==> src/rtl/spi_reg_pkg.sv <==
// ----------------------------------------------------------------------------
// spi_reg_pkg
//   Shared definitions for the SPI register-access master:
//   - frame geometry (16-bit frame: 1 direction bit, 7-bit address, 8-bit data)
//   - the master's state enumeration
//   - build_frame(): assembles the outgoing frame for a command
// ----------------------------------------------------------------------------
package spi_reg_pkg;

  localparam int FRAME_BITS   = 16;
  localparam int ADDR_FIELD_W = 7;
  localparam int DATA_W       = 8;

  typedef enum logic [2:0] {
    IDLE,
    SETUP,
    SHIFT,
    HOLD,
    GAP,
    DONE
  } state_t;

  // Reads carry an all-zero data field on MOSI.
  function automatic logic [FRAME_BITS-1:0] build_frame(
    input logic                    wr,
    input logic [ADDR_FIELD_W-1:0] addr,
    input logic [DATA_W-1:0]       data
  );
    return {wr, addr, (wr ? data : {DATA_W{1'b0}})};
  endfunction

endpackage

==> src/rtl/synchronizer.sv <==
// ----------------------------------------------------------------------------
// synchronizer
//   Multi-flop synchronizer for bringing asynchronous signals into clk.
//   Ports:
//     clk   - destination clock
//     rst_n - asynchronous active-low reset (all stages clear to 0)
//     d     - asynchronous input
//     q     - synchronized output (STAGES cycles of delay)
// ----------------------------------------------------------------------------
module synchronizer #(
  parameter int STAGES = 2,
  parameter int WIDTH  = 1
) (
  input  logic             clk,
  input  logic             rst_n,
  input  logic [WIDTH-1:0] d,
  output logic [WIDTH-1:0] q
);

  logic [WIDTH-1:0] stage_reg [STAGES];

  always_ff @(posedge clk or negedge rst_n) begin
    if (!rst_n) begin
      for (int i = 0; i < STAGES; i++) begin
        stage_reg[i] <= '0;
      end
    end else begin
      stage_reg[0] <= d;
      for (int i = 1; i < STAGES; i++) begin
        stage_reg[i] <= stage_reg[i-1];
      end
    end
  end

  assign q = stage_reg[STAGES-1];

endmodule

==> src/rtl/spi_reg_master.sv <==
// ----------------------------------------------------------------------------
// spi_reg_master
//   SPI mode-0 initiator issuing single 16-bit register read/write frames
//   ({write, 7-bit addr, 8-bit data}, MSB first) to an spi_reg slave.
//
//   Build option: define SPI_MASTER_MISO_SYNC_EN to pass spi_miso through a
//   2-stage synchronizer before sampling (needs CLK_DIV >= 6).
//
//   Parameters:
//     ADDR_W  - register address width (1..7), zero-extended into the frame
//     CLK_DIV - clk cycles per SCK half-period (D)
//   Ports:
//     clk, rst_n            - clock, asynchronous active-low reset
//     cmd_valid/cmd_ready   - request handshake (ready only in IDLE)
//     cmd_write             - 1 = write, 0 = read
//     cmd_addr, cmd_wdata   - register address and write data
//     rsp_valid             - one-cycle pulse when the frame completes
//     rsp_rdata             - read data (0x00 after writes), held
//     busy                  - high from the cycle after accept through rsp_valid
//     spi_cs_n, spi_clk,
//     spi_mosi, spi_miso    - SPI bus (all outputs registered)
// ----------------------------------------------------------------------------
module spi_reg_master
  import spi_reg_pkg::*;
#(
  parameter int ADDR_W  = 4,
  parameter int CLK_DIV = 4
) (
  input  logic              clk,
  input  logic              rst_n,
  input  logic              cmd_valid,
  output logic              cmd_ready,
  input  logic              cmd_write,
  input  logic [ADDR_W-1:0] cmd_addr,
  input  logic [7:0]        cmd_wdata,
  output logic              rsp_valid,
  output logic [7:0]        rsp_rdata,
  output logic              busy,
  output logic              spi_cs_n,
  output logic              spi_clk,
  output logic              spi_mosi,
  input  logic              spi_miso
);

  localparam int DIV_W = (CLK_DIV > 1) ? $clog2(CLK_DIV) : 1;
  localparam logic [DIV_W-1:0] DIV_LAST = DIV_W'(CLK_DIV - 1);
  localparam logic [3:0]       BIT_LAST = 4'(FRAME_BITS - 1);

  // --------------------------------------------------------------------------
  // Elaboration-time parameter guards
  // --------------------------------------------------------------------------
  generate
    if (ADDR_W < 1 || ADDR_W > ADDR_FIELD_W) begin : g_bad_addr_w
      $error("spi_reg_master: ADDR_W must be in 1..7");
    end
`ifdef SPI_MASTER_MISO_SYNC_EN
    if (CLK_DIV < 6) begin : g_bad_div_sync
      $error("spi_reg_master: CLK_DIV must be >= 6 with the MISO synchronizer");
    end
`else
    if (CLK_DIV < 4) begin : g_bad_div
      $error("spi_reg_master: CLK_DIV must be >= 4");
    end
`endif
  endgenerate

  // --------------------------------------------------------------------------
  // MISO input path
  // --------------------------------------------------------------------------
  logic miso_s;

`ifdef SPI_MASTER_MISO_SYNC_EN
  synchronizer #(
    .STAGES(2),
    .WIDTH (1)
  ) u_miso_sync (
    .clk  (clk),
    .rst_n(rst_n),
    .d    (spi_miso),
    .q    (miso_s)
  );
`else
  assign miso_s = spi_miso;
`endif

  // --------------------------------------------------------------------------
  // State
  // --------------------------------------------------------------------------
  state_t                  state_reg,     state_next;
  logic [DIV_W-1:0]        div_reg,       div_next;
  logic [3:0]              bit_reg,       bit_next;
  logic [FRAME_BITS-1:0]   shift_reg,     shift_next;
  logic [DATA_W-1:0]       rx_reg,        rx_next;
  logic                    write_reg,     write_next;
  logic                    cs_n_reg,      cs_n_next;
  logic                    sclk_reg,      sclk_next;
  logic                    mosi_reg,      mosi_next;
  logic                    rsp_valid_reg, rsp_valid_next;
  logic [DATA_W-1:0]       rsp_rdata_reg, rsp_rdata_next;

  logic [ADDR_FIELD_W-1:0] addr_ext;
  assign addr_ext = ADDR_FIELD_W'(cmd_addr);

  always_ff @(posedge clk or negedge rst_n) begin
    if (!rst_n) begin
      state_reg     <= IDLE;
      div_reg       <= '0;
      bit_reg       <= '0;
      shift_reg     <= '0;
      rx_reg        <= '0;
      write_reg     <= 1'b0;
      cs_n_reg      <= 1'b1;
      sclk_reg      <= 1'b0;
      mosi_reg      <= 1'b0;
      rsp_valid_reg <= 1'b0;
      rsp_rdata_reg <= '0;
    end else begin
      state_reg     <= state_next;
      div_reg       <= div_next;
      bit_reg       <= bit_next;
      shift_reg     <= shift_next;
      rx_reg        <= rx_next;
      write_reg     <= write_next;
      cs_n_reg      <= cs_n_next;
      sclk_reg      <= sclk_next;
      mosi_reg      <= mosi_next;
      rsp_valid_reg <= rsp_valid_next;
      rsp_rdata_reg <= rsp_rdata_next;
    end
  end

  // --------------------------------------------------------------------------
  // Next-state / registered-output logic. Every SPI output is computed here
  // as a _next value so the pins come straight from flops.
  // --------------------------------------------------------------------------
  always_comb begin
    state_next     = state_reg;
    div_next       = div_reg;
    bit_next       = bit_reg;
    shift_next     = shift_reg;
    rx_next        = rx_reg;
    write_next     = write_reg;
    cs_n_next      = cs_n_reg;
    sclk_next      = sclk_reg;
    mosi_next      = mosi_reg;
    rsp_valid_next = 1'b0;
    rsp_rdata_next = rsp_rdata_reg;

    unique case (state_reg)
      IDLE: begin
        if (cmd_valid) begin
          shift_next = build_frame(cmd_write, addr_ext, cmd_wdata);
          write_next = cmd_write;
          mosi_next  = cmd_write;  // frame bit 15
          cs_n_next  = 1'b0;
          sclk_next  = 1'b0;
          div_next   = '0;
          bit_next   = '0;
          state_next = SETUP;
        end
      end

      SETUP: begin
        if (div_reg == DIV_LAST) begin
          div_next   = '0;
          state_next = SHIFT;
        end else begin
          div_next = div_reg + 1'b1;
        end
      end

      SHIFT: begin
        if (!sclk_reg) begin
          // Low phase. The first bit was already presented in SETUP; for the
          // others, MOSI moves on the cycle after the falling edge, which
          // leaves the slave a full cycle of hold after it sampled.
          if (div_reg == '0 && bit_reg != '0) begin
            shift_next = {shift_reg[FRAME_BITS-2:0], shift_reg[FRAME_BITS-1]};
            mosi_next  = shift_reg[FRAME_BITS-2];
          end
          if (div_reg == DIV_LAST) begin
            div_next  = '0;
            sclk_next = 1'b1;
          end else begin
            div_next = div_reg + 1'b1;
          end
        end else begin
          // High phase: sample on the last cycle, then fall.
          if (div_reg == DIV_LAST) begin
            rx_next   = {rx_reg[DATA_W-2:0], miso_s};
            div_next  = '0;
            sclk_next = 1'b0;
            bit_next  = bit_reg + 1'b1;  // wraps 15->0 exactly on SHIFT exit
            if (bit_reg == BIT_LAST) begin
              state_next = HOLD;
            end
          end else begin
            div_next = div_reg + 1'b1;
          end
        end
      end

      HOLD: begin
        if (div_reg == DIV_LAST) begin
          div_next   = '0;
          cs_n_next  = 1'b1;
          mosi_next  = 1'b0;  // park MOSI low with the bus deselected
          state_next = GAP;
        end else begin
          div_next = div_reg + 1'b1;
        end
      end

      GAP: begin
        if (div_reg == DIV_LAST) begin
          div_next       = '0;
          rsp_valid_next = 1'b1;
          // Only the last 8 samples (bits 7..0) survive in rx_reg.
          rsp_rdata_next = write_reg ? '0 : rx_reg;
          state_next     = DONE;
        end else begin
          div_next = div_reg + 1'b1;
        end
      end

      DONE: begin
        state_next = IDLE;
      end

      default: begin
        state_next = IDLE;
      end
    endcase
  end

  // --------------------------------------------------------------------------
  // Outputs
  // --------------------------------------------------------------------------
  assign cmd_ready = (state_reg == IDLE);
  assign busy      = (state_reg != IDLE);
  assign rsp_valid = rsp_valid_reg;
  assign rsp_rdata = rsp_rdata_reg;
  assign spi_cs_n  = cs_n_reg;
  assign spi_clk   = sclk_reg;
  assign spi_mosi  = mosi_reg;

endmodule

==> config.mk <==
export PLATFORM = ihp-sg13g2
export DESIGN_NAME = spi_reg_master
export DESIGN_NICKNAME = d
export VERILOG_FILES = /design/src/rtl/spi_reg_pkg.sv /design/src/rtl/synchronizer.sv /design/src/rtl/spi_reg_master.sv
export SDC_FILE = /design/constraint.sdc
export NUM_CORES = 1
export LEC_CHECK = 0
export BUFFER_PORTS_ARGS = -buffer_cell sg13g2_buf_2
export CORE_MARGIN = 25
export CORE_UTILIZATION = 30
export CTS_CLUSTER_SIZE = 4
export DETAILED_ROUTE_END_ITERATION = 10
export GPL_TIMING_DRIVEN = 0
export SKIP_CTS_REPAIR_TIMING = 1
export SLEW_MARGIN = 40
export SYNTH_ARGS = -nofsm -noshare
export SYNTH_HDL_FRONTEND = slang
export SYNTH_SLANG_ARGS = --single-unit
==> constraint.sdc <==
create_clock -name clk -period 1.6 [get_ports clk]
set_clock_uncertainty 0.1 [all_clocks]
set_input_delay 0.08 -clock clk [delete_from_list [all_inputs] [get_ports clk]]
set_output_delay 0.08 -clock clk [all_outputs]
set_load 0.02 [all_outputs]
==> reports/metrics.csv, run 1 <==
stage,metric,value,unit
status,status,"finished, final reports clean",
timing,setup_viol,0,
cts,htreeDepth,3,
detailed_routing,routed_via_density,6.037,
critical_path,r2r.worst_path.cells,8,
cells_and_area,nets,312,
cells_and_area,final_cell_mix,"43 x dfrbpq_1, 38 x buf_2, 26 x nor2_1",
detailed_routing,via_count,1781,
cells_and_area,syn_to_final_growth,18.10,%
power,seqPwrFrac,58.7,%
logic_synthesis,synth_flop_cell,dfrbpq_1,
critical_path,critical_path_depth,8,
placed_design,numPlacedInstances,273,
cts,insertion_delay,230,ps
power,p_leak,542.4,nW
timing,hold_viol,0,
floorplan,nWellTaps,0,
cells_and_area,largest_reg_flops,16,
critical_path,crit_arrival,1540,ps
detailed_routing,wl_metal2,4104,µm
detailed_routing,wl_metal3,3442,µm
grt,grt_pass1_vias,1823,
floorplan,dieArea,0.02767,mm²
timing,period_needed,1521,ps
detailed_routing,route.metal4.wl,107,µm
cts,cts_tree,done,
critical_path,critical-path-top-delay-family,buffers and inverters,
cts,cts_buffer_depth,2,
detailed_routing,routed_wl,7654,µm
power,total_power,3.722,mW
logic_synthesis,yosysUniqueCellTypes,30,
cells_and_area,fin_area,0.004795,mm²
floorplan,io_pins,31,
placed_design,portBuffers,30,
critical_path,crit_slowest_cell,dfrbpq_1,
grt,overflow,0,
timing,fin_ws,78.78,ps
timing,grt_setup_unrepaired,no,
timing,drv_fanout,0,
detailed_routing,drc,0,
logic_synthesis,syn_nets,241,
grt,grt_antenna_before_repair,0,
logic_synthesis,synth_area_per_cell,18.13,µm²
timing,tightest_slew,368.2,ps
critical_path,cp.required,1620,ps
critical_path,cp.buffers_inverters,4,
floorplan,die_w,166.3,µm
placed_design,placed_area,0.004471,mm²
detailed_routing,wl_per_cell,25.95,µm
cts,clock_sinks,46,
timing,whs,32.23,ps
timing,fmax,0.6574,GHz
cells_and_area,final_common_cell,dfrbpq_1,
critical_path,cp_cell_sequence,or3_1 -> or3_1 -> buf_8 -> buf_2 -> a21oi_2 -> buf_8 -> buf_2 -> mux2_1,
logic_synthesis,syn_area,0.004061,mm²
min_path,hold_class,primary input to flop,
logic_synthesis,ys_ff_latch,46,
critical_path,crit_type,flop to flop,
cells_and_area,layoutNonFillerInstCount,295,
floorplan,start_util,30.95,%
grt,grt_usage,3.783,%
power,p_per_area,776.1,mW/mm²
grt,grt_max_degree,9,
critical_path,cp-start-kind,flop,
power,clkPwrFrac,12.1,%
placed_design,place.gp.congestion,0.4728,
logic_synthesis,synthCells,224,
floorplan,rows,30,
logic_synthesis,ys_seq_area_share,55.50,%
critical_path,crit_fanout,8,
placed_design,dp_hpwl,5898,µm
cts,cts_buffers,9,
power,combPwrFrac,29.2,%
detailed_routing,first_iter_violations,96,
power,irDropWorstVdd,0.006239,V
floorplan,core_region_area,0.01312,mm²
power,switchingPower,990.3,µW
detailed_routing,ant_nets,0,
cells_and_area,n_fill_cell,841,
placed_design,dp_slack,-139.9,ps
cts,cts-root-buf,buf_4,
min_path,holdPathStages,3,
timing,slew_headroom,85.32,%
timing,slew_violations,0,
logic_synthesis,yosys_warnings,1,
timing,period_share,95.08,%
cts,clk_pin_slew,40,ps
critical_path,slowest_delay,240,ps
critical_path,endpoint_kind,flop,
power,swShare,26.61,%
floorplan,die_y,166.3,µm
detailed_routing,dr.pass1.iters,4,
cells_and_area,num_antenna_cells,0,
flow_run,max-cap-violations,0,
cells_and_area,drive_above_1_share,20.34,%
grt,grt_pass1_wl,11860,µm
power,p_int,2.731,mW
[stage by stage]
stage / TNS (ps) / util [%]
2_1_floorplan: 0 / -
3_3_place_gp: 0 / 33.03
3_5_place_dp: -700.6 / 34.08
4_1_cts: -913.7 / 35.16
5_1_grt: 0 / 36.56
6_report: 0 / 36.56
[power by group through the flow]
stage | clock (mW) | combinational (mW) | sequential (mW)
2_1_floorplan | 0 | 0.745 | 2.17
3_3_place_gp | 0 | 0.990 | 2.20
3_5_place_dp | 0 | 1.07 | 2.19
4_1_cts | 0.470 | 1.07 | 2.18
5_1_grt | 0.511 | 1.22 | 2.21
6_report | 0.451 | 1.09 | 2.18
[final timing paths]
path	startpoint	end	slack, ps
max in group asynchronous	rst_n	rx_reg[3]$_DFFE_PN0P_	310
worst max-delay path	div_reg[1]$_DFFE_PN0P_	shift_reg[11]$_DFFE_PN0P_	80
min in group asynchronous	rst_n	state_reg[2]$_DFFE_PN0P_	310
worst min register to register	rsp_rdata[7]$_DFFE_PN0P_	rsp_rdata[7]$_DFFE_PN0P_	180
worst max register to register	div_reg[1]$_DFFE_PN0P_	shift_reg[11]$_DFFE_PN0P_	80
worst min-delay path	cmd_wdata[0]	shift_reg[0]$_DFFE_PN0P_	30
[routing by layer]
layer / part of all wire, % / track usage [%]
Metal5: 0 / 0
Metal4: 1.4 / 0.06367
Metal3: 45 / 6.167
Metal2: 54 / 9.233
[synth_stat cells, types with 4 or more instances]
library cell	count	area, µm²
dfrbpq_1	46	2253
buf_1	6	43.55
buf_2	4	36.29
o21ai_1	22	199.6
nand3_1	5	45.36
a22oi_1	15	162.7
nand2b_1	9	81.65
a221oi_1	8	116.1
a21oi_1	7	63.50
nor2_1	26	188.7
nand2_1	22	159.7
inv_1	11	59.88
mux2_1	15	272.2
[area by class of cell]
cell class              instances  area (µm²)  share of cell area [%]
plain buffers                  12       127.0                   2.649
clock buffers                   9       130.6                   2.724
flip-flops and latches         46        2259                   47.11
multi-input cells             154        1613                   33.64
repair buffers                 60       587.9                   12.26
inverters                      12       67.13                   1.400
clock inverters                 2       10.89                  0.2270
[logic make-up (layout without fill, tap and decap cells)]
kind of cell    after synthesis  after routing  share of synthesized area, %
compound gates               55             55                         14.33
xor+xnor                      2              2                        0.7150
flops                        46             46                         55.50
mux                          18             18                         8.178
buf+inv                      24             95                         4.782
simple gates                 79             79                         16.49
[tightest hold or removal path, delay by kind of cell]
family                 cells  cell delay (ps)
muxes                      1               80
buffers and inverters      1               50
AOI/OAI and AO/OA          1               90
Power figures use the tool's default switching activity.
==> inputs of run 2 (changes only) <==
--- a/config.mk
+++ b/config.mk
@@ -11,6 +11,7 @@
 export CTS_CLUSTER_SIZE = 4
 export DETAILED_ROUTE_END_ITERATION = 10
 export GPL_TIMING_DRIVEN = 0
+export PLACE_DENSITY = 0.46
 export SKIP_CTS_REPAIR_TIMING = 1
 export SLEW_MARGIN = 40
 export SYNTH_ARGS = -nofsm -noshare
==> run 2 against run 1 <==
  * Sequential power barely moved
  * Final area barely moved
  * Setup slack improved by 12 ps
  * Critical path type unchanged
  * Critical path depth did not move
  * Clock-buffer cell count did not move
  * Register-to-register slack barely moved
  * Critical endpoint unchanged
  * Global-route usage rose by 0.22 points
  * Fmax rose by 0.78%
  * Non-clock buffer count rose by 1
==> reports/metrics.csv, run 2 (synthesized netlist as in run 1, its figures left out) <==
stage,metric,value,unit,change
status,status,"finished, final reports clean",,
placed_design,place.gp.congestion,0.4752,,+0.51%
grt,grt_pass1_vias,1924,,+5.5%
min_path,hold_class,primary input to async pin,,
critical_path,slowest_delay,240,ps,about the same
grt,grt_antenna_before_repair,0,,unchanged
timing,hold_viol,0,,unchanged
floorplan,die_w,166.3,µm,unchanged
cells_and_area,final_common_cell,dfrbpq_1,,
detailed_routing,ant_nets,0,,unchanged
cells_and_area,nets,313,,+0.32%
critical_path,crit_path_start,div_reg[1]$_DFFE_PN0P_,,
cts,cts_tree,done,,
grt,grt_usage,4.007,%,+0.22 points
cells_and_area,layoutNonFillerInstCount,296,,+0.34%
detailed_routing,wl_metal2,3995,µm,-2.7%
placed_design,numPlacedInstances,274,,+0.37%
detailed_routing,wl_metal3,3713,µm,+7.9%
timing,grt_setup_unrepaired,no,,
timing,fmax,0.6625,GHz,+0.78%
cts,insertion_delay,230,ps,about the same
power,p_leak,543.7,nW,+0.25%
floorplan,rows,30,,unchanged
critical_path,crit_type,flop to flop,,
timing,drv_fanout,0,,unchanged
floorplan,nWellTaps,0,,unchanged
critical_path,crit_arrival,1530,ps,about the same
flow_run,max-cap-violations,0,,unchanged
detailed_routing,drc,0,,unchanged
cells_and_area,fin_area,0.004794,mm²,about the same
cells_and_area,num_antenna_cells,0,,unchanged
placed_design,portBuffers,30,,unchanged
cts,htreeDepth,3,,unchanged
power,irDropWorstVdd,0.009036,V,+45%
timing,period_share,94.34,%,-0.74 points
cts,cts-root-buf,buf_4,,
detailed_routing,routed_wl,7841,µm,+2.4%
grt,grt_max_degree,9,,unchanged
detailed_routing,dr.pass1.iters,4,,unchanged
detailed_routing,via_count,1790,,+0.51%
critical_path,endpoint_kind,flop,,
cts,cts_buffer_depth,2,,unchanged
critical_path,crit-reg2reg-launch,div_reg[1]$_DFFE_PN0P_,,
detailed_routing,wl_per_cell,26.49,µm,+2.1%
placed_design,dp_hpwl,5940,µm,+0.70%
grt,grt_pass1_wl,12630,µm,+6.5%
floorplan,dieArea,0.02767,mm²,unchanged
floorplan,start_util,30.95,%,unchanged
grt,overflow,0,,unchanged
power,p_per_area,780.2,mW/mm²,+0.53%
cells_and_area,final_cell_mix,"44 x dfrbpq_1, 37 x buf_2, 25 x buf_1, 25 x nor2_1",,
cells_and_area,drive_above_1_share,19.93,%,-0.41 points
critical_path,crit_fanout,8,,unchanged
critical_path,cp-start-kind,flop,,
timing,setup_viol,0,,unchanged
detailed_routing,routed_via_density,6.047,,+0.17%
timing,slew_violations,0,,unchanged
cells_and_area,largest_reg_flops,16,,unchanged
detailed_routing,route.metal4.wl,132,µm,+23%
timing,slew_headroom,86.10,%,+0.79 points
critical_path,cp.required,1620,ps,about the same
cts,clock_sinks,46,,unchanged
cells_and_area,syn_to_final_growth,18.05,%,about the same
detailed_routing,first_iter_violations,95,,-1.0%
detailed_routing,highest_layer,Metal4,,
placed_design,placed_area,0.004478,mm²,+0.16%
cts,cts_buffers,9,,unchanged
timing,tightest_slew,348.4,ps,-19.75 ps
floorplan,core_region_area,0.01312,mm²,unchanged
cts,clk_pin_slew,50,ps,about the same
timing,period_needed,1509,ps,-11.82 ps
critical_path,crit_slowest_cell,dfrbpq_1,,
floorplan,die_y,166.3,µm,unchanged
critical_path,cp_cell_sequence,or3_1 -> or3_1 -> buf_8 -> buf_2 -> a21oi_2 -> buf_8 -> buf_2 -> mux2_1,,
floorplan,io_pins,31,,unchanged
## run 2: cell count changes in the layout (fill, tap and decap cells not counted), sizes merged
cell | before | now
buf | 71 | 73
dlygate4sd3 | 10 | 9
## run 2: cell type report
type / count / area, µm²
clock inverters: 2 / 10.89
flip-flops and latches: 46 / 2257
plain buffers: 12 / 127.0
multi-input cells: 154 / 1617
fillers: 846 / 8324
inverters: 12 / 67.13
clock buffers: 9 / 130.6
repair buffers: 61 / 584.2
## run 2: worst max-delay path: cells and delay by family (launching register included)
family	cells	cell delay, ps
muxes	1	170
and+or+nand+nor	2	340
AOI/OAI and AO/OA	1	120
DFF	1	240
buffers and inverters	4	420
## run 2: worst paths after layout
kind | slack [ps] | depth (start not counted) | to
max in group asynchronous | 630 | 5 | rsp_rdata[5]$_DFFE_PN0P_
max | 90 | 8 | shift_reg[11]$_DFFE_PN0P_
min | 30 | 2 | spi_clk$_DFFE_PN0P_
max reg2reg | 90 | 8 | shift_reg[11]$_DFFE_PN0P_
min in group clk | 30 | 3 | shift_reg[11]$_DFFE_PN0P_
min reg2reg | 180 | 2 | rsp_rdata[4]$_DFFE_PN0P_
## run 2: per-layer routing
metal | vias to the layer above | global-route usage, %
Metal3 | 21 | 7.022
Metal4 | 0 | 0.06367
Metal5 | - | 0
Metal2 | 799 | 9.153
Metal1 | 970 | -
## run 2: stage by stage
stage | TNS [ps] | setup slack [ps] | hold WS, ps | power (mW) | utilization (%)
3_3_place_gp | 0 | 233.9 | 170.6 | 3.227 | 33.03
2_1_floorplan | 0 | 356.4 | 77.01 | 2.917 | -
3_5_place_dp | -821.3 | -146.0 | 172.2 | 3.276 | 34.14
5_1_grt | 0 | 3.229 | 15.47 | 3.983 | 36.54
6_report | 0 | 90.59 | 26.58 | 3.740 | 36.54
4_1_cts | -1045 | -168.0 | -80.66 | 3.749 | 35.21
## run 2: where the power goes
| part | switching [mW] | internal (mW) |
|---|---|---|
| sequential | 0.174 | 2.01 |
| combinational | 0.580 | 0.505 |
| clock | 0.256 | 0.211 |
